This run uses the ASAP7 PDK with modified .lib files. The gates' delay, capacitance and power values were changed, so the results differ from those of the original ASAP7. The other PDK files (.lef, .gds, wire RC) are unchanged.

**config.mk**
```make
export PLATFORM = asap7
export DESIGN_NAME = present_pbox_pipe_flat
export DESIGN_NICKNAME = d
export VERILOG_FILES = /design/src/rtl/present_pbox_pipe_if.sv /design/src/rtl/present_pbox_pipe.sv /design/src/flat_wrapper.sv
export SDC_FILE = /design/constraint.sdc
export NUM_CORES = 1
export LEC_CHECK = 0
export BC_NLDM_LIB_FILES = /design/modified/asap7sc7p5t_AO_RVT_FF_nldm_211120.lib /design/modified/asap7sc7p5t_INVBUF_RVT_FF_nldm_220122.lib /design/modified/asap7sc7p5t_OA_RVT_FF_nldm_211120.lib /design/modified/asap7sc7p5t_SIMPLE_RVT_FF_nldm_211120.lib /design/modified/asap7sc7p5t_SEQ_RVT_FF_nldm_220123.lib
export BUFFER_PORTS_ARGS = -buffer_cell BUFx2_ASAP7_75t_R
export CAP_MARGIN = 20
export CELL_PAD_IN_SITES_DETAIL_PLACEMENT = 1
export CELL_PAD_IN_SITES_GLOBAL_PLACEMENT = 2
export CORE_UTILIZATION = 41
export CORNER = BC
export CTS_CLUSTER_DIAMETER = 8
export DETAILED_ROUTE_END_ITERATION = 16
export GPL_TIMING_DRIVEN = 1
export PLACE_DENSITY = 0.86
export SYNTH_ARGS = -nofsm -noshare
export SYNTH_HDL_FRONTEND = slang
export SYNTH_SLANG_ARGS = --single-unit
```
**constraint.sdc**
```tcl
# times in ps, capacitances in fF
create_clock -name clk -period 260 [get_ports clk]
set_input_delay 52 -clock clk [delete_from_list [all_inputs] [get_ports clk]]
set_output_delay 52 -clock clk [all_outputs]
set_load 0.5 [all_outputs]
```
**src/rtl/present_pbox_pipe_if.sv**
```systemverilog
// ---------------------------------------------------------------------------
// present_pbox_pipe_if
//   Valid/ready stream carrying one cipher-state block and its direction flag.
//   One instance describes one side of the pipe. The producer uses the master
//   modport and the consumer uses the slave modport.
//
//   Signals
//     valid  producer -> consumer  data/inv carry a block
//     ready  consumer -> producer  block is taken when valid && ready
//     data   producer -> consumer  WIDTH-bit cipher state
//     inv    producer -> consumer  0 = forward pLayer, 1 = inverse pLayer
// ---------------------------------------------------------------------------
interface present_pbox_pipe_if #(
    parameter int WIDTH = 64
);
    logic             valid;
    logic             ready;
    logic [WIDTH-1:0] data;
    logic             inv;

    modport master (output valid, output data, output inv, input  ready);
    modport slave  (input  valid, input  data, input  inv, output ready);
endinterface

```
**src/rtl/present_pbox_pipe.sv**
```systemverilog
// ---------------------------------------------------------------------------
// present_pbox_pipe
//   Pipelined PRESENT-style bit-permutation layer. It supports the forward and
//   inverse directions, and the direction is chosen for each block. It sits
//   between the S-box layer and the round-key XOR. It is an elastic pipeline
//   of STAGES registers, so a stalled sink never causes data loss.
//   WIDTH=64 in forward mode is the standard PRESENT pLayer.
//
//   Parameters
//     WIDTH   state width in bits. Must be a multiple of 4 and at least 8.
//     STAGES  number of register stages, 1..4.
//
//   Ports
//     clk     rising-edge clock
//     rst_n   asynchronous active-low reset. Clears every stage.
//     in_if   slave stream. Pre-permutation state plus direction flag.
//     out_if  master stream. Permuted state plus the echoed direction flag.
// ---------------------------------------------------------------------------
module present_pbox_pipe #(
    parameter int WIDTH  = 64,
    parameter int STAGES = 2
) (
    input  logic                 clk,
    input  logic                 rst_n,
    present_pbox_pipe_if.slave   in_if,
    present_pbox_pipe_if.master  out_if
);

    localparam int QUARTER = WIDTH / 4;

    if ((WIDTH % 4) != 0 || WIDTH < 8) begin : g_bad_width
        $error("present_pbox_pipe: WIDTH must be a multiple of 4 and >= 8");
    end
    if (STAGES < 1 || STAGES > 4) begin : g_bad_stages
        $error("present_pbox_pipe: STAGES must be in 1..4");
    end

    // Both permutations are plain wiring. The forward map multiplies the bit
    // index by WIDTH/4 and the inverse map multiplies it by 4, both modulo
    // WIDTH-1. Because 4*(WIDTH/4) = WIDTH, which is 1 mod (WIDTH-1), the two
    // maps undo each other. The top bit maps to itself in both directions.
    logic [WIDTH-1:0] fwd_p;
    logic [WIDTH-1:0] inv_p;
    logic [WIDTH-1:0] perm;

    for (genvar i = 0; i < WIDTH; i++) begin : g_perm
        if (i == WIDTH - 1) begin : g_top
            assign fwd_p[i] = in_if.data[i];
            assign inv_p[i] = in_if.data[i];
        end else begin : g_rest
            assign fwd_p[(i * QUARTER) % (WIDTH - 1)] = in_if.data[i];
            assign inv_p[(i * 4) % (WIDTH - 1)]       = in_if.data[i];
        end
    end

    assign perm = in_if.inv ? inv_p : fwd_p;

    logic [STAGES-1:0] v;
    logic [STAGES-1:0] inv_q;
    logic [WIDTH-1:0]  data_q [STAGES];
    logic [STAGES-1:0] load;

    // A stage may load when it or any stage after it is empty, or when the
    // sink is taking a block. This is the ready chain written in flat form.
    // Written this way, no load bit depends on another load bit.
    for (genvar k = 0; k < STAGES; k++) begin : g_load
        assign load[k] = out_if.ready | ~(&v[STAGES-1:k]);
    end

    // Next contents of each stage. Stage 0 takes the permuted input and every
    // later stage takes the contents of the stage in front of it.
    logic [STAGES-1:0] nxt_v;
    logic [STAGES-1:0] nxt_inv;
    logic [WIDTH-1:0]  nxt_data [STAGES];

    always_comb begin
        nxt_v[0]    = in_if.valid;
        nxt_inv[0]  = in_if.inv;
        nxt_data[0] = perm;
        for (int k = 1; k < STAGES; k++) begin
            nxt_v[k]    = v[k-1];
            nxt_inv[k]  = inv_q[k-1];
            nxt_data[k] = data_q[k-1];
        end
    end

    // Valid bits follow the load condition on every cycle. The payload is
    // written only when a real block arrives, so empty slots keep their old
    // contents and do not toggle.
    always_ff @(posedge clk or negedge rst_n) begin
        if (!rst_n) begin
            v     <= '0;
            inv_q <= '0;
            for (int k = 0; k < STAGES; k++) begin
                data_q[k] <= '0;
            end
        end else begin
            for (int k = 0; k < STAGES; k++) begin
                if (load[k]) begin
                    v[k] <= nxt_v[k];
                    if (nxt_v[k]) begin
                        inv_q[k]  <= nxt_inv[k];
                        data_q[k] <= nxt_data[k];
                    end
                end
            end
        end
    end

    assign in_if.ready  = load[0];
    assign out_if.valid = v[STAGES-1];
    assign out_if.inv   = inv_q[STAGES-1];
    assign out_if.data  = data_q[STAGES-1];

endmodule

```
**src/flat_wrapper.sv**
```systemverilog
// flat-port wrapper written by rule: the top's interface ports become plain ports
module present_pbox_pipe_flat 
#(
    parameter int WIDTH  = 64,
    parameter int STAGES = 2
)
  (clk, rst_n, in_if_valid, in_if_data, in_if_inv, in_if_ready, out_if_valid, out_if_data, out_if_inv, out_if_ready);
  present_pbox_pipe_if #(.WIDTH(WIDTH)) in_if_i ();
  present_pbox_pipe_if #(.WIDTH(WIDTH)) out_if_i ();
  input  logic clk;
  input  logic rst_n;
  input wire logic [$bits(in_if_i.valid)-1:0] in_if_valid;
  input wire logic [$bits(in_if_i.data)-1:0] in_if_data;
  input wire logic [$bits(in_if_i.inv)-1:0] in_if_inv;
  output wire logic [$bits(in_if_i.ready)-1:0] in_if_ready;
  output wire logic [$bits(out_if_i.valid)-1:0] out_if_valid;
  output wire logic [$bits(out_if_i.data)-1:0] out_if_data;
  output wire logic [$bits(out_if_i.inv)-1:0] out_if_inv;
  input wire logic [$bits(out_if_i.ready)-1:0] out_if_ready;
  assign in_if_i.valid = in_if_valid;
  assign in_if_i.data = in_if_data;
  assign in_if_i.inv = in_if_inv;
  assign in_if_ready = in_if_i.ready;
  assign out_if_valid = out_if_i.valid;
  assign out_if_data = out_if_i.data;
  assign out_if_inv = out_if_i.inv;
  assign out_if_i.ready = out_if_ready;
  present_pbox_pipe #(.WIDTH(WIDTH), .STAGES(STAGES)) u_core (.clk(clk), .rst_n(rst_n), .in_if(in_if_i), .out_if(out_if_i));
endmodule
```
**asap7_excerpts/config.mk**
```make
# From asap7/config.mk (excerpt)
# The design's config.mk overrides what is set with ?=.
export DONT_USE_CELLS          = *x1p*_ASAP7* *xp*_ASAP7*
export DONT_USE_CELLS          += SDF* ICG*
export MIN_ROUTING_LAYER       ?= M2
export MIN_CLK_ROUTING_LAYER   ?= M4
export MAX_ROUTING_LAYER       ?= M7
```
**asap7_excerpts/tech.lef**
```lef
# From asap7/lef/asap7_tech_1x_201209.lef (excerpt)
LAYER M1
  TYPE ROUTING ;
  DIRECTION VERTICAL ;
  PITCH 0.036 ;
  WIDTH 0.018 ;
END M1
LAYER M2
  TYPE ROUTING ;
  DIRECTION HORIZONTAL ;
  WIDTH 0.018 ;
  PITCH 0.045 0.036 ;
END M2
LAYER M3
  TYPE ROUTING ;
  DIRECTION VERTICAL ;
  PITCH 0.036 ;
  WIDTH 0.018 ;
END M3
LAYER M4
  TYPE ROUTING ;
  DIRECTION HORIZONTAL ;
  PITCH 0.048 ;
  WIDTH 0.024 ;
END M4
LAYER M5
  TYPE ROUTING ;
  DIRECTION VERTICAL ;
  PITCH 0.048 ;
  WIDTH 0.024 ;
END M5
LAYER M6
  TYPE ROUTING ;
  DIRECTION HORIZONTAL ;
  PITCH 0.064 ;
  WIDTH 0.032 ;
END M6
LAYER M7
  TYPE ROUTING ;
  DIRECTION VERTICAL ;
  PITCH 0.064 ;
  WIDTH 0.032 ;
  TYPE ROUTING ;
  DIRECTION VERTICAL ;
END M7
# From asap7/lef/asap7sc7p5t_28_R_1x_220121a.lef (excerpt)
SITE asap7sc7p5t
  CLASS CORE ;
  SIZE 0.054 BY 0.270 ;
END asap7sc7p5t
```
**asap7_excerpts/setRC.tcl**
```tcl
# From asap7/setRC.tcl (excerpt)
# Resistance in kohm and capacitance in fF, per um of wire. Final timing uses extracted values instead.
set_layer_rc -layer M2 -resistance 4.62311E-02 -capacitance 1.84542E-01
set_layer_rc -layer M3 -resistance 3.63251E-02 -capacitance 1.53955E-01
set_layer_rc -layer M4 -resistance 2.03083E-02 -capacitance 1.89434E-01
set_layer_rc -layer M5 -resistance 1.93005E-02 -capacitance 1.71593E-01
set_layer_rc -layer M6 -resistance 1.18619E-02 -capacitance 1.76146E-01
set_layer_rc -layer M7 -resistance 1.25311E-02 -capacitance 1.47030E-01
set_wire_rc -signal -resistance 3.23151E-02 -capacitance 1.73323E-01
set_wire_rc -clock -resistance 5.13971E-02 -capacitance 1.44549E-01
```
**asap7_excerpts/modified/cells.lib**
```liberty
/* modified .lib: these are not the original PDK's values */
/* Excerpt of the modified library that the flow read. Cells: for some kinds of gate, the type with
   the most instances after synthesis of run 1. Some cells of the worst setup path after layout of
   run 1 are included. Some of that path's arcs have their delay table, with only the index points
   near the path's slews and loads. Further tables are examples, with their first few index points
   only. Units and nominal conditions, the same in each file, are given once. Everything else is
   left out. */
/* /design/modified/asap7sc7p5t_AO_RVT_FF_nldm_211120.lib (modified) */
library (asap7sc7p5t_AO_RVT_FF_nldm_211120) {
  delay_model : table_lookup;
  capacitive_load_unit (1,ff);
  leakage_power_unit : "1pW";
  time_unit : "1ps";
  voltage_unit : "1V";
  nom_voltage : 0.77;
  lu_table_template (delay_template_7x7_x1) {
    variable_1 : input_net_transition;
    variable_2 : total_output_net_capacitance;
  }
  power_lut_template (power_template_7x7_x1) {
    variable_1 : input_transition_time;
    variable_2 : total_output_net_capacitance;
  }
  cell (AOI21x1_ASAP7_75t_R) {
    area : 0.11664;
    leakage_power () {
      value : 130.076;
    }
    pin (Y) {
      direction : output;
      function : "(!A1 * !B) + (!A2 * !B)";
      timing () {
        related_pin : "A1";
        timing_sense : negative_unate;
        timing_type : combinational;
        cell_rise (delay_template_7x7_x1) {
          index_1 ("5, 10, 20");
          index_2 ("0.36, 0.72, 1.44");
          values ( \
            "7.28113, 8.54533, 10.9541", \
            "8.42819, 9.83359, 12.2841", \
            "9.99755, 11.6158, 14.5049" \
          );
        }
      }
      internal_power () {
        related_pin : "B";
        when : "(!A1 * !A2)";
        rise_power (power_template_7x7_x1) {
          index_1 ("5, 10");
          index_2 ("0.36, 0.72");
          values ( \
            "0.367024, 0.372428", \
            "0.360847, 0.363845" \
          );
        }
      }
    }
    pin (A1) {
      direction : input;
      capacitance : 1.72331;
    }
    pin (A2) {
      direction : input;
      capacitance : 1.51478;
    }
    pin (B) {
      direction : input;
      capacitance : 1.72585;
    }
  }
}
/* /design/modified/asap7sc7p5t_INVBUF_RVT_FF_nldm_220122.lib (modified) */
library (asap7sc7p5t_INVBUF_RVT_FF_nldm_211120) {
  lu_table_template (delay_template_7x7_x1) {
    variable_1 : input_net_transition;
    variable_2 : total_output_net_capacitance;
  }
  power_lut_template (power_template_7x7_x1) {
    variable_1 : input_transition_time;
    variable_2 : total_output_net_capacitance;
  }
  cell (BUFx2_ASAP7_75t_R) {
    area : 0.0729;
    leakage_power () {
      value : 166.999;
    }
    pin (Y) {
      direction : output;
      function : "A";
      timing () {
        related_pin : "A";
        timing_sense : positive_unate;
        timing_type : combinational;
        cell_fall (delay_template_7x7_x1) {
          index_1 ("20, 40, 80");
          index_2 ("1.44, 2.88");
          values ( \
            "19.4297, 21.806", \
            "24.517, 27.0317", \
            "31.6015, 34.3127" \
          );
        }
      }
      internal_power () {
        related_pin : "A";
        rise_power (power_template_7x7_x1) {
          index_1 ("5, 10");
          index_2 ("1.44, 2.88, 5.76");
          values ( \
            "0.232066, 0.242657, 0.253897", \
            "0.22512, 0.234341, 0.245042" \
          );
        }
      }
    }
    pin (A) {
      direction : input;
      capacitance : 0.744384;
    }
  }
  cell (INVx1_ASAP7_75t_R) {
    area : 0.04374;
    leakage_power () {
      value : 36.5301;
    }
    pin (Y) {
      direction : output;
      function : "!A";
      timing () {
        related_pin : "A";
        timing_sense : negative_unate;
        timing_type : combinational;
        cell_rise (delay_template_7x7_x1) {
          index_1 ("5, 10, 20");
          index_2 ("0.72, 1.44, 2.88");
          values ( \
            "6.28063, 8.66876, 13.3451", \
            "8.06795, 10.7023, 15.3576", \
            "10.5973, 14.0966, 19.6106" \
          );
        }
      }
    }
    pin (A) {
      direction : input;
      capacitance : 0.758925;
    }
  }
}
/* /design/modified/asap7sc7p5t_OA_RVT_FF_nldm_211120.lib (modified) */
library (asap7sc7p5t_OA_RVT_FF_nldm_211120) {
  lu_table_template (delay_template_7x7_x1) {
    variable_1 : input_net_transition;
    variable_2 : total_output_net_capacitance;
  }
  cell (OA21x2_ASAP7_75t_R) {
    area : 0.10206;
    leakage_power () {
      value : 255.729;
    }
    pin (Y) {
      direction : output;
      function : "(A1 * B) + (A2 * B)";
      timing () {
        related_pin : "A1";
        timing_sense : positive_unate;
        timing_type : combinational;
        cell_rise (delay_template_7x7_x1) {
          index_1 ("5, 10, 20");
          index_2 ("1.44, 2.88, 5.76");
          values ( \
            "10.4149, 12.1, 14.9864", \
            "11.388, 13.0735, 15.9577", \
            "13.2539, 14.922, 17.8003" \
          );
        }
      }
    }
    pin (A1) {
      direction : input;
      capacitance : 0.60599;
    }
    pin (A2) {
      direction : input;
      capacitance : 0.63552;
    }
    pin (B) {
      direction : input;
      capacitance : 0.623595;
    }
  }
}
/* /design/modified/asap7sc7p5t_SIMPLE_RVT_FF_nldm_211120.lib (modified) */
library (asap7sc7p5t_SIMPLE_RVT_FF_nldm_250407) {
  lu_table_template (delay_template_7x7) {
    variable_1 : input_net_transition;
    variable_2 : total_output_net_capacitance;
  }
  cell (NAND2x1_ASAP7_75t_R) {
    area : 0.08748;
    cell_leakage_power : 153.348;
    leakage_power () {
      value : 153.348;
    }
    pin (Y) {
      direction : output;
      function : "(!A) + (!B)";
      timing () {
        related_pin : "A";
        timing_sense : negative_unate;
        timing_type : combinational;
        cell_rise (delay_template_7x7) {
          index_1 ("5, 10, 20");
          index_2 ("0.72, 1.44");
          values ( \
            "5.50601, 6.92761", \
            "6.66973, 8.09982", \
            "8.72895, 10.4305" \
          );
        }
      }
    }
    pin (A) {
      direction : input;
      capacitance : 1.34872;
    }
    pin (B) {
      direction : input;
      capacitance : 1.35069;
    }
  }
  cell (NOR2x1_ASAP7_75t_R) {
    area : 0.08748;
    cell_leakage_power : 74.3141;
    leakage_power () {
      value : 74.3141;
    }
    pin (Y) {
      direction : output;
      function : "(!A * !B)";
      timing () {
        related_pin : "A";
        timing_sense : negative_unate;
        timing_type : combinational;
        cell_rise (delay_template_7x7) {
          index_1 ("5, 10, 20");
          index_2 ("0.72, 1.44, 2.88");
          values ( \
            "5.69748, 7.28375, 10.3863", \
            "6.72087, 8.35777, 11.4758", \
            "8.03932, 9.99096, 13.4556" \
          );
        }
      }
    }
    pin (A) {
      direction : input;
      capacitance : 1.38359;
    }
    pin (B) {
      direction : input;
      capacitance : 1.40232;
    }
  }
  cell (OR3x1_ASAP7_75t_R) {
    area : 0.08748;
    cell_leakage_power : 133.236;
    leakage_power () {
      value : 133.236;
    }
    pin (Y) {
      direction : output;
      function : "(A) + (B) + (C)";
      timing () {
        related_pin : "A";
        timing_sense : positive_unate;
        timing_type : combinational;
        cell_fall (delay_template_7x7) {
          index_1 ("10, 20, 40");
          index_2 ("1.44, 2.88, 5.76");
          values ( \
            "26.1425, 31.254, 40.1224", \
            "29.558, 34.6698, 43.5419", \
            "35.007, 40.2504, 49.3022" \
          );
        }
      }
    }
    pin (A) {
      direction : input;
      capacitance : 0.666769;
    }
    pin (B) {
      direction : input;
      capacitance : 0.625451;
    }
    pin (C) {
      direction : input;
      capacitance : 0.659193;
    }
  }
  cell (TIEHIx1_ASAP7_75t_R) {
    area : 0.04374;
    cell_leakage_power : 1.08106;
    leakage_power () {
      value : 1.08106;
    }
    pin (H) {
      direction : output;
      function : "1";
    }
  }
}
/* /design/modified/asap7sc7p5t_SEQ_RVT_FF_nldm_220123.lib (modified) */
library (asap7sc7p5t_SEQ_RVT_FF_nldm_220123) {
  lu_table_template (delay_template_7x7) {
    variable_1 : input_net_transition;
    variable_2 : total_output_net_capacitance;
  }
  power_lut_template (passive_power_template_7x1) {
    variable_1 : input_transition_time;
  }
  cell (DFFASRHQNx1_ASAP7_75t_R) {
    area : 0.37908;
    leakage_power () {
      value : 339.394;
    }
    pin (QN) {
      direction : output;
      function : "IQN";
      timing () {
        related_pin : "CLK";
        timing_sense : non_unate;
        timing_type : rising_edge;
        cell_fall (delay_template_7x7) {
          index_1 ("10, 20");
          index_2 ("2.88, 5.76");
          values ( \
            "34.2891, 41.1267", \
            "36.2804, 43.1183" \
          );
        }
      }
    }
    pin (CLK) {
      direction : input;
      capacitance : 0.719507;
      internal_power () {
        when : "(!D * !RESETN * !SETN * !QN)";
        rise_power (passive_power_template_7x1) {
          index_1 ("5, 10");
          values ( \
            "0.304395, 0.299991" \
          );
        }
      }
    }
    pin (D) {
      direction : input;
      capacitance : 0.891503;
    }
    pin (RESETN) {
      direction : input;
      capacitance : 1.14816;
    }
    pin (SETN) {
      direction : input;
      capacitance : 1.66518;
    }
    ff (IQN,IQNN) {
      clear : "!SETN";
      clocked_on : "CLK";
      next_state : "!D";
      preset : "!RESETN";
    }
  }
}
```
Results with the modified .lib:
# ---- After elaboration in Yosys (flattened, before gate mapping)
# Cells that the tools add are included.
dict set report op_classes {
  muxes 1
  bitwise 4
  reduce_logical 3
}
# cell n
set ops {}
lappend ops {{two-way mux 63 bit} 1}
lappend ops {{AND reduction 2 bit} 3}
lappend ops {{NOT 1 bit} 2}
lappend ops {{bitwise OR 1 bit} 2}
dict set report word_totals {
  ff_bits 132
  inputBits 69
  output_inout_bits 67
}

# ---- Logic depth before layout (Yosys ltp)
# Gate-level depths: netlist of run 1.
dict set report logic_depth {
  depth_word 4
  depth_mapped 5
}

# ---- Least setup slack after synthesis of run 1
# OpenSTA, ideal clock, no wires.
dict set report synth_timing {
  path_kind {in2reg}
  startpoint {input out_if_ready}
  endpoint {register u_core.data_q, in the netlist u_core.out_if.data[10]}
  setup_ps 11.1
  arrival_ps 143.8
  slack_ps 105.1
  path_stages 5
  path_buffers 2
  cell_sequence {NOR2x1 > NOR2x1 > BUFx3 > BUFx3 > AOI21x1}
}
dict set report synth_between {
  elab_chain_len 2
}
# element line
set synth_lines {}
lappend synth_lines {{start, declared} flat_wrapper.sv:19} ;# input wire logic [$bits(out_if_i.ready)-1:0] out_if_ready;
lappend synth_lines {{bitwise OR 1 bit} present_pbox_pipe.sv:67} ;# assign load[k] = out_if.ready | ~(&v[STAGES-1:k]);
lappend synth_lines {{AND reduction 2 bit (no source line)} -}
lappend synth_lines {{end signal, assigned by index} present_pbox_pipe.sv:103} ;# data_q[k] <= nxt_data[k];
lappend synth_lines {{end, declared} present_pbox_pipe.sv:60} ;# logic [WIDTH-1:0] data_q [STAGES];
# Every way passes these cells.
# A chain may end at the register's enable or synchronous reset.

# ---- Worst setup path after layout of run 1
dict set report layout_timing {
  startpoint {register u_core.v[0]}
  endpoint {output in_if_ready}
}
dict set report layout_between {
  elab_chain_len 3
}
# element line
set layout_lines {}
lappend layout_lines {{start, declared} present_pbox_pipe.sv:58} ;# logic [STAGES-1:0] v;
lappend layout_lines {{start signal, assigned by index} present_pbox_pipe.sv:100} ;# v[k] <= nxt_v[k];
lappend layout_lines {{AND reduction 2 bit} present_pbox_pipe.sv:67}
lappend layout_lines {{NOT 1 bit} present_pbox_pipe.sv:67}
lappend layout_lines {{bitwise OR 1 bit} present_pbox_pipe.sv:67}
lappend layout_lines {{end, declared} flat_wrapper.sv:15} ;# output wire logic [$bits(in_if_i.ready)-1:0] in_if_ready;
# Every way passes these cells.

# ---- The excerpt's cells in the synthesized netlist of run 1
# lib_cell n area_um2
set synth_cell_usage {}
lappend synth_cell_usage {DFFASRHQNx1 132 50.039}
lappend synth_cell_usage {INVx1 127 5.555}
lappend synth_cell_usage {AOI21x1 125 14.580}
lappend synth_cell_usage {BUFx2 97 7.071}
lappend synth_cell_usage {OA21x2 65 6.634}
lappend synth_cell_usage {NAND2x1 61 5.336}
lappend synth_cell_usage {NOR2x1 7 0.612}
lappend synth_cell_usage {OR3x1 1 0.087}
lappend synth_cell_usage {TIEHIx1 1 0.044}
lappend synth_cell_usage {{other types (7)} 83 9.579}
lappend synth_cell_usage {total 699 99.538}

# ---- Cell delays on the worst setup path of the routed design of run 1
# Extracted parasitics: loads include the wires, and delays are computed at the effective capacitance, not at the whole load.
dict set report layout_path_start {
  path_kind {reg2out}
  launch_clock_arrival_ps 73.7
}
# lib_cell pins edge_in_out input_wire_delay_ps input_slew_ps fanout output_load_fF cell_delay_ps
set layout_arcs {}
lappend layout_arcs {DFFASRHQNx1 {CLK -> QN} {rise -> fall} 0.0 15.0 5 5.44 40.9}
lappend layout_arcs {OR3x1 {A -> Y} {fall -> fall} 0.7 29.2 3 5.16 44.1}
lappend layout_arcs {BUFx2 {A -> Y} {fall -> fall} 0.2 37.8 1 0.86 22.9}
dict set report layout_capture {
  arrival_ps 182.6
  required_time_ps 208.0
  slack_ps 25.4
}

Results with the modified .lib:
==> impl_results.md, run 1 <==
- Seq cells post-synth: between 100 and 150
- Syn avg cell area: around 0.14 µm²
- Final Core Density: approximately half
- Final hold vios: 0
- Setup crit start kind: flip-flop
- Gpl congestion: roughly 0.52
- Detailed Place HPWL: ~1.5 mm
- M4 GRT Util: 2.90%
- YS warnings: 1
- CP Data Required Time: 208 ps
- Reg area: about 50 µm²
- Hold WS: about 3.7 ps
- Drt first pass iters: 3
- Gr ovfl total: 0
- M3 usage: 15.8%
- CTS buffer count: 17
- Cells after Synth: roughly 700
- Pwr dens: 20400 nW/µm²
- Synth area leader: DFFASRHQNx1
- Post-synth cell types: 16
- Min-delay worst type: input pin to flip-flop
- Setup TNS: 0 ps
- Layout net count: approximately 980
- Period utilization: between 90% and 100%
- DR vias: a little under 7000
- Max Cap Viol: 0
- Post-synth top area share: 50.3%
- H-Tree Depth: 4
- Final std cells w/o fill: a little over 1000
- # fillers: 1637
- Final WL: roughly 2.1 mm
- Chip Width: about 18 µm
- Synth cell count leaders: 132 x DFFASRHQNx1, 127 x INVx1, 125 x AOI21x1
- CP Class: flip-flop to output pin
- Site Rows: 57
- Share of cells above drive strength 1: a little over a third
- Ant. Diodes: 0
- DR vias/cell: ~6.5
- Cells after DPL: between 900 and 1000
- Routed Antenna Nets: 0
- Final instance area: about 120 µm²
- Cell with the most instances after synthesis: DFFASRHQNx1
- Iteration-0 DRC Markers: 180
- GR peak layer: M2
- Bufs on Longest Clock Path: 2
- Largest net degree at the start of global routing: between 70 and 80
- Area used by multi-input combinational logic: roughly 35 µm²
- Ys flop type: DFFASRHQNx1
- Peak VDD IR: 6150 µV
- Fin crit period: about 230 ps
- Grt M2 use: between 20% and 30%
- RSZ-0062 raised after global routing: false
- First-pass GRT wire length: approximately 3.4 mm
- Outcome: finished clean
- Total GRT Usage: roughly 8.7%
- Placed Instance Area: 112 µm²
- Leak Pwr: ~100 nW
- Core ar.: between 200 and 250 µm²
- Worst skew pair latency: 74 ps
- Fmax: 4260 MHz
- Cell area after synthesis: approximately 100 µm²
- Worst-path maximum fanout: 5
- CTS tree: built
- Least-Margin Pin Slew: 149 ps
- Leading post-synthesis cells by cell area: DFFASRHQNx1 50%, AOI21x1 15%, BUFx2 7.1%, OA211x2 7.0%, OA21x2 6.7%
- Die Ht: 17.6 µm
- # setup viols final: 0
- Layout Skew: just under 5 ps
- Drc violations: 0
- Rel. slew slack: a little over half
- Vias in the first global route: around 6300
- # port buffers: 135
- Root buf cell: BUFx4
- Max-slew violation count: 0
- Die area: slightly above 300 µm²
- Area Growth Syn to Fin: 19.3%
- Arr. time, crit path: between 150 and 200 ps
- Initial core utilization: between 40% and 50%
- IO Pins: about 140
- Synth async-reset ratio: 100%
- CTS-repair resized insts: 0
- Clock Pin Slew Worst Setup and Hold Paths: about 16 ps
- # clock sinks: between 100 and 150
- WL/cell: 2.07 µm
- Post-synthesis sequential area ratio: between 50% and 60%
- CP Capture Type: output pin
-- cell type report --
| type | instances | area share, % |
|---|---|---|
| multi-input combinational | 327 | 29.7 |
| tie | 132 | 4.86 |
| inverter | 127 | 4.68 |
| sequential | 132 | 42.1 |
| clock buffer | 17 | 2.84 |
| clock inverter | 15 | 1.67 |
| tap | 114 | 2.80 |
| timing repair buffer | 172 | 11.4 |
-- metrics by stage --
step                      total power, W  setup WS [ps]
after floorplan                  0.00144            105
after global placement           0.00155           55.2
after detailed placement         0.00156           54.0
after CTS                        0.00244           22.3
after global routing             0.00250           16.9
final                            0.00242           25.4
-- cells in the final DEF (no fill, tap or decap) --
master / count
OA21x2: 65
OA31x2: 1
OA211x2: 60
INVx3: 2
BUFx3: 11
INVx1: 127
DFFASRHQNx1: 132
OR3x1: 1
NOR2x2: 1
AO21x1: 5
INVx2: 1
INVx5: 4
NAND2x2: 1
TIEHIx1: 132
BUFx6f: 11
CKINVDCx6p67: 2
AOI21x1: 125
INVx6: 5
NOR2x1: 6
BUFx2: 149
BUFx10: 16
BUFx4: 2
OAI21x1: 1
INVx4: 1
NAND2x1: 61
-- cell families (layout without fill, tap and decap cells) --
kind of cell	Yosys count	after routing	synth area share, %
AND/OR/NAND/NOR	70	70	6.21
AO/OA/AOI/OAI	257	257	29.1
other	1	132	0.0439
flip-flops	132	132	50.3
buffers and inverters	239	331	14.4
-- worst max-delay path: stages, from the launching register on --
cell         delay, ps
DFFASRHQNx1         41
OR3x1               44
BUFx2               23
-- metal layers --
| layer | share of wire, % | routed length (µm) | up-vias |
|---|---|---|---|
| M5 | 4.6 | 98 | 0 |
| M3 | 46 | 981 | 359 |
| M2 | 41 | 870 | 3863 |
| M1 | - | - | 2475 |
| M6 | 0 | 0 | 0 |
| M7 | 0 | 0 | - |
| M4 | 9.1 | 196 | 86 |
-- registers in the layout, summed over array words and instances (netlist names) --
register,cells
u_core.v,2
u_core.out_if.data,64
u_core.inv_q,2
u_core.data_q,64
-- final timing paths --
kind,startpoint,end,slack [ps],cells past startpoint
max,u_core.v[0],in_if_ready,25,2
min,in_if_data[59],u_core.data_q[111],4,4
max reg2reg,u_core.v[0],u_core.out_if.data[25],59,4
min reg2reg,u_core.data_q[78],u_core.out_if.data[14],32,1
max in group asynchronous,rst_n,u_core.data_q[106],155,3
min in group asynchronous,rst_n,u_core.out_if.data[21],14,2
-- report_power, final --
part           total (W)  switching, W  internal (W)  leakage (nW)
Clock           0.000883      0.000468      0.000415          7.55
Sequential      0.000938      0.000141      0.000797          28.8
Combinational   0.000603      0.000335      0.000269          65.5
Total            0.00242      0.000943       0.00148           102
-- what timing repair did --
item                      in CTS  in global routing
hold buffers                   7                  9
hold endpoints to repair       6                 12
setup buffers                  0                  0
Power figures use the tool's default switching activity.
==> run 2, diff against run 1 <==
Settings changed: CORE_UTILIZATION 41 to 38, PLACE_DENSITY 0.86 to 0.94.
Clock period 260 ps to 220 ps, I/O delays scaled along.
Results with the modified .lib:
==> run 2 against run 1 <==
Effect of this change:
- register-to-register slack got worse by 30 ps
- sequential share of layout area decreased by 1.8 points
- sequential power increased by 18%
- critical endpoint unchanged
- clock skew increased by 0.54 ps
==> impl_results.md, run 2 (same netlist as run 1, synthesis figures left out) <==
- Clock Pin Slew Worst Setup and Hold Paths: roughly 16 ps
- Initial core utilization: about two fifths
- # setup viols final: 0
- CP Data Required Time: 176 ps
- Largest net degree at the start of global routing: 66
- Gr ovfl total: 0
- Max Cap Viol: 0
- CP Class: flip-flop to output pin
- Pwr dens: 22900 nW/µm²
- Drt first pass iters: 4
- Rel. slew slack: between 60 and 70%
- Final std cells w/o fill: approximately 1100
- Chip Width: about 18 µm
- Worst skew pair latency: about 74 ps
- Min-delay worst type: input pin to flip-flop
- DR vias/cell: approximately 6.3
- Die Ht: approximately 18 µm
- Leak Pwr: roughly 110 nW
- RSZ-0062 raised after global routing: false
- Most common cell after layout, fill and taps aside: BUFx2
- Core ar.: 257 µm²
- Iteration-0 DRC Markers: around 150
- Die area: roughly 330 µm²
- # clock sinks: ~130
- Area Growth Syn to Fin: 24.6%
- IO Pins: 136
- Bufs on Longest Clock Path: 2
- CTS buffer count: 17
- Detailed Place HPWL: 1.59 mm
- Final WL: approximately 2.3 mm
- WL/cell: 2.04 µm
- Root buf cell: BUFx4
- Setup crit start kind: flip-flop
- Share of cells above drive strength 1: between 40% and 50%
- DR vias: 7117
- Peak VDD IR: about 7800 µV
- Fin crit period: 214 ps
- # port buffers: about 140
- Gpl congestion: approximately 0.52
- Fmax: roughly 4700 MHz
- Period utilization: 97.1%
- CP Capture Type: output pin
- First-pass GRT wire length: between 3 and 4 mm
- Cells after DPL: 993
- Vias in the first global route: approximately 6900
- CTS tree: built
- Arr. time, crit path: about 170 ps
- Max-slew violation count: 0
- Layout net count: between 1000 and 1500
- Routed Antenna Nets: 0
- Setup TNS: 0 ps
- Site Rows: 59
- Worst-path maximum fanout: 5
- Total GRT Usage: 8.70%
- Ant. Diodes: 0
- H-Tree Depth: 4
- # fillers: between 1500 and 2000
- Outcome: finished clean
- Final hold vios: 0
- Least-Margin Pin Slew: roughly 130 ps
- Commonest cells after routing, fill and taps aside: 231 x BUFx2, 132 x DFFASRHQNx1, 132 x TIEHIx1
- Drc violations: 0
- Layout Skew: approximately 5.4 ps
## run 2: layout make-up
cell class,instances,area (µm²),share of cell area (%)
tie cells,132,5.77,4.66
flip-flops and latches,132,50.0,40.4
clock buffers,19,3.51,2.83
multi-input cells,327,35.2,28.4
repair buffers,255,19.5,15.7
clock inverters,11,0.933,0.752
inverters,127,5.55,4.48
well taps,118,3.44,2.77
## run 2: where the power goes
group          switching, W  internal [W]  total (W)
Combinational      0.000411      0.000346   0.000757
Sequential         0.000165      0.000942    0.00111
Clock              0.000490      0.000484   0.000975
Total               0.00107       0.00177    0.00284
## run 2: final timing paths
path                                   start                    end  slack [ps]  depth (start not counted)
max                              u_core.v[1]            in_if_ready           6                          2
max in group asynchronous              rst_n  u_core.out_if.data[4]         123                          4
max reg2reg                      u_core.v[0]     u_core.data_q[117]          29                          5
min reg2reg                u_core.data_q[73]  u_core.out_if.data[9]          32                          1
min                            in_if_data[0]      u_core.data_q[64]           3                          3
min in group asynchronous              rst_n     u_core.data_q[111]          14                          3
## run 2: timing repair
action	in CTS	in global routing
resized for setup	1	0
hold buffers	94	2
endpoints found under the hold margin	87	2
setup buffers	2	0
endpoints found under the setup margin	1	0
## run 2: critical path, stage by stage, from the launching register on
cell,delay [ps]
DFFASRHQNx1,41
OR3x2,36
BUFx2,16
## run 2: metal layers
metal / vias up / global-route usage, % / routed length (µm)
M6: 0 / 0 / 0
M1: 2639 / - / -
M2: 3999 / 19.8 / 844
M4: 85 / 2.98 / 204
M3: 394 / 17.8 / 1170
M7: - / 0 / 0
M5: 0 / 2.09 / 64
## run 2: metrics by stage
step | utilization, % | worst slack (ps) | hold slack, ps | total power (W) | instance area, µm²
after floorplan | - | 73.1 | 32.0 | 0.00170 | 105
after global placement | 43.7 | 39.7 | 34.3 | 0.00183 | 112
after detailed placement | 43.7 | 36.5 | 34.0 | 0.00184 | 112
after CTS | 48.2 | 5.50 | 0.942 | 0.00286 | 124
after global routing | 48.2 | 0.861 | 0.670 | 0.00293 | 124
final | 48.2 | 6.35 | 3.26 | 0.00284 | 124
==> run 3, diff against run 2 <==
Settings changed: PLACE_DENSITY 0.94 to 0.81, SETUP_SLACK_MARGIN from default to 15.0.
Results with the modified .lib:
==> run 3 against run 2 <==
Effect of this change:
- total power grew 3.2%
- via count is 0.35% higher
- clock power is 9% higher
- fmax grew 6.4%
- critical path depth did not move
- die area stayed put
- sequential share of layout area shrank 0.60 points
- register-to-register slack about the same
- hold slack got worse by 0.66 ps
- count of clock-buffer cells in the layout did not move
- cell area up 1.5%
- combinational power about the same
- critical path type unchanged
- critical endpoint unchanged
- largest power group unchanged
==> impl_results.md, run 3 (same netlist as run 1, synthesis figures left out) <==
- Outcome: finished clean
- Worst skew pair latency: 75 ps
- Fmax: ~5000 MHz
- Bufs on Longest Clock Path: 2
- CP max stage cell: OR3x2
- Share of cells above drive strength 1: around two fifths
- Drc violations: 0
- CP peak stage delay: around 33 ps
- CP top delay family: simple AND/OR/NAND/NOR gates
- Clock Pin Slew Worst Setup and Hold Paths: ~16 ps
- Peak VDD IR: roughly 7500 µV
- Pwr dens: around 23000 nW/µm²
- Chip Width: ~18 µm
- Initial core utilization: about 39%
- Period utilization: 91.3%
- Vias in the first global route: 7006
- M3 usage: between 15 and 20%
- # fillers: approximately 1700
- Worst hold path cell count: 3
- DR vias/cell: 6.34
- Area Growth Syn to Fin: 26.5%
- Min-delay worst type: input pin to flip-flop
- Root buf cell: BUFx4
- GR peak layer: M2
- Drt first pass iters: 4
- Total GRT Usage: between 8 and 9%
- Worst-path maximum fanout: 2
- Max-slew violation count: 0
- Area used by multi-input combinational logic: between 30 and 40 µm²
- Leak Pwr: 110 nW
- DR vias: ~7000
- Final Core Density: between 40% and 50%
- R2r worst-path depth: 5
- CP cell instances: OR3x2 > BUFx3
- Setup crit start kind: flip-flop
- Die Ht: approximately 18 µm
- H-Tree Depth: 4
- RSZ-0062 raised after global routing: false
- Commonest cells after routing, fill and taps aside: 233 x BUFx2, 132 x DFFASRHQNx1, 132 x TIEHIx1
- Ant. Diodes: 0
- Rel. slew slack: between 60 and 70%
- Detailed Place HPWL: 1.57 mm
- # clock sinks: 132
- Final hold vios: 0
- Hold WS: between 2 and 3 ps
- # port buffers: 135
- Die area: 331 µm²
- Worst Path Buf+Inv: 1
- CP Class: flip-flop to output pin
- IO Pins: around 140
- First-pass GRT wire length: between 3 and 4 mm
- Iteration-0 DRC Markers: 111
- Site Rows: about 60
- Max Cap Viol: 0
- CP Capture Type: output pin
- Layout net count: around 1100
- Grt M2 use: 19.6%
- Least-Margin Pin Slew: between 100 and 150 ps
- Largest net degree at the start of global routing: 71
- Routed Antenna Nets: 0
- WP depth: 2
- Most common cell after layout, fill and taps aside: BUFx2
- CTS buffer count: 17
- Core ar.: between 200 and 300 µm²
- Fin crit period: approximately 200 ps
- Arr. time, crit path: ~160 ps
- Setup TNS: 0 ps
- Final WL: between 2 and 2.5 mm
- CTS tree: built
- CP Data Required Time: 176 ps
- Layout Skew: a little over 5 ps
- WL/cell: a little over 2 µm
- Gpl congestion: about 0.54
- Reg area: between 50 and 60 µm²
- M4 GRT Util: under 10%
- Gr ovfl total: 0
- # setup viols final: 0
## run 3: cell count changes in the layout (fill, tap and decap cells not counted), moves of 2 or more
cell          previous run  this run
BUFx2                  231       233
BUFx3                   16        13
BUFx6f                   9        13
CKINVDCx6p67             0         3
INVx3                    5         0
INVx5                    3         5
INVx6                    1         4
## run 3: power breakdown
group	total (W)	switching (W)	internal, W
Sequential	0.00111	0.000169	0.000942
Clock	0.00106	0.000560	0.000502
Combinational	0.000758	0.000409	0.000348
## run 3: through the flow
step	instances	cell area (µm²)	worst slack, ps	power [W]
global placement	992	113	36.9	0.00184
global route	1127	126	15.4	0.00302
CTS	1123	125	17.5	0.00295
floorplan	830	105	73.1	0.00170
finish	1127	126	19.2	0.00293
detailed placement	992	113	34.4	0.00184
## run 3: worst min-delay path: stages
cell and delay, ps:
BUFx2 11, BUFx2 13, AO21x1 18
## run 3: cell type report
| class | count | share of cell area, % |
|---|---|---|
| clock inverter | 13 | 1.68 |
| inverter | 127 | 4.41 |
| tap | 118 | 2.73 |
| multi-input combinational | 328 | 28.2 |
| timing repair buffer | 258 | 15.9 |
| clock buffer | 19 | 2.79 |
| tie | 132 | 4.59 |
| sequential | 132 | 39.8 |
## run 3: final timing paths
| kind | from | to | slack, ps |
|---|---|---|---|
| worst max-delay path | u_core.v[1] | in_if_ready | 19 |
| worst min register to register | u_core.data_q[120] | u_core.out_if.data[56] | 32 |
| worst min-delay path | in_if_data[21] | u_core.data_q[85] | 3 |
| max in group asynchronous | rst_n | u_core.out_if.data[17] | 118 |
| worst max register to register | u_core.v[1] | u_core.out_if.data[33] | 29 |
| min in group asynchronous | rst_n | u_core.data_q[115] | 13 |
## run 3: layer usage
layer	wire, µm	share of wire, %
M6	0	0
M4	182	7.8
M3	1150	49
M5	81	3.5
M2	914	39
M7	0	0
## run 3: what timing repair did
| action | in CTS | in global routing |
|---|---|---|
| gates cloned | 0 | 1 |
| setup endpoints to repair | 1 | 5 |
| endpoints found under the hold margin | 80 | 5 |
| setup buffers | 3 | 0 |
| pin swaps | 1 | 2 |
| hold buffers | 96 | 3 |
| resized for setup | 1 | 1 |
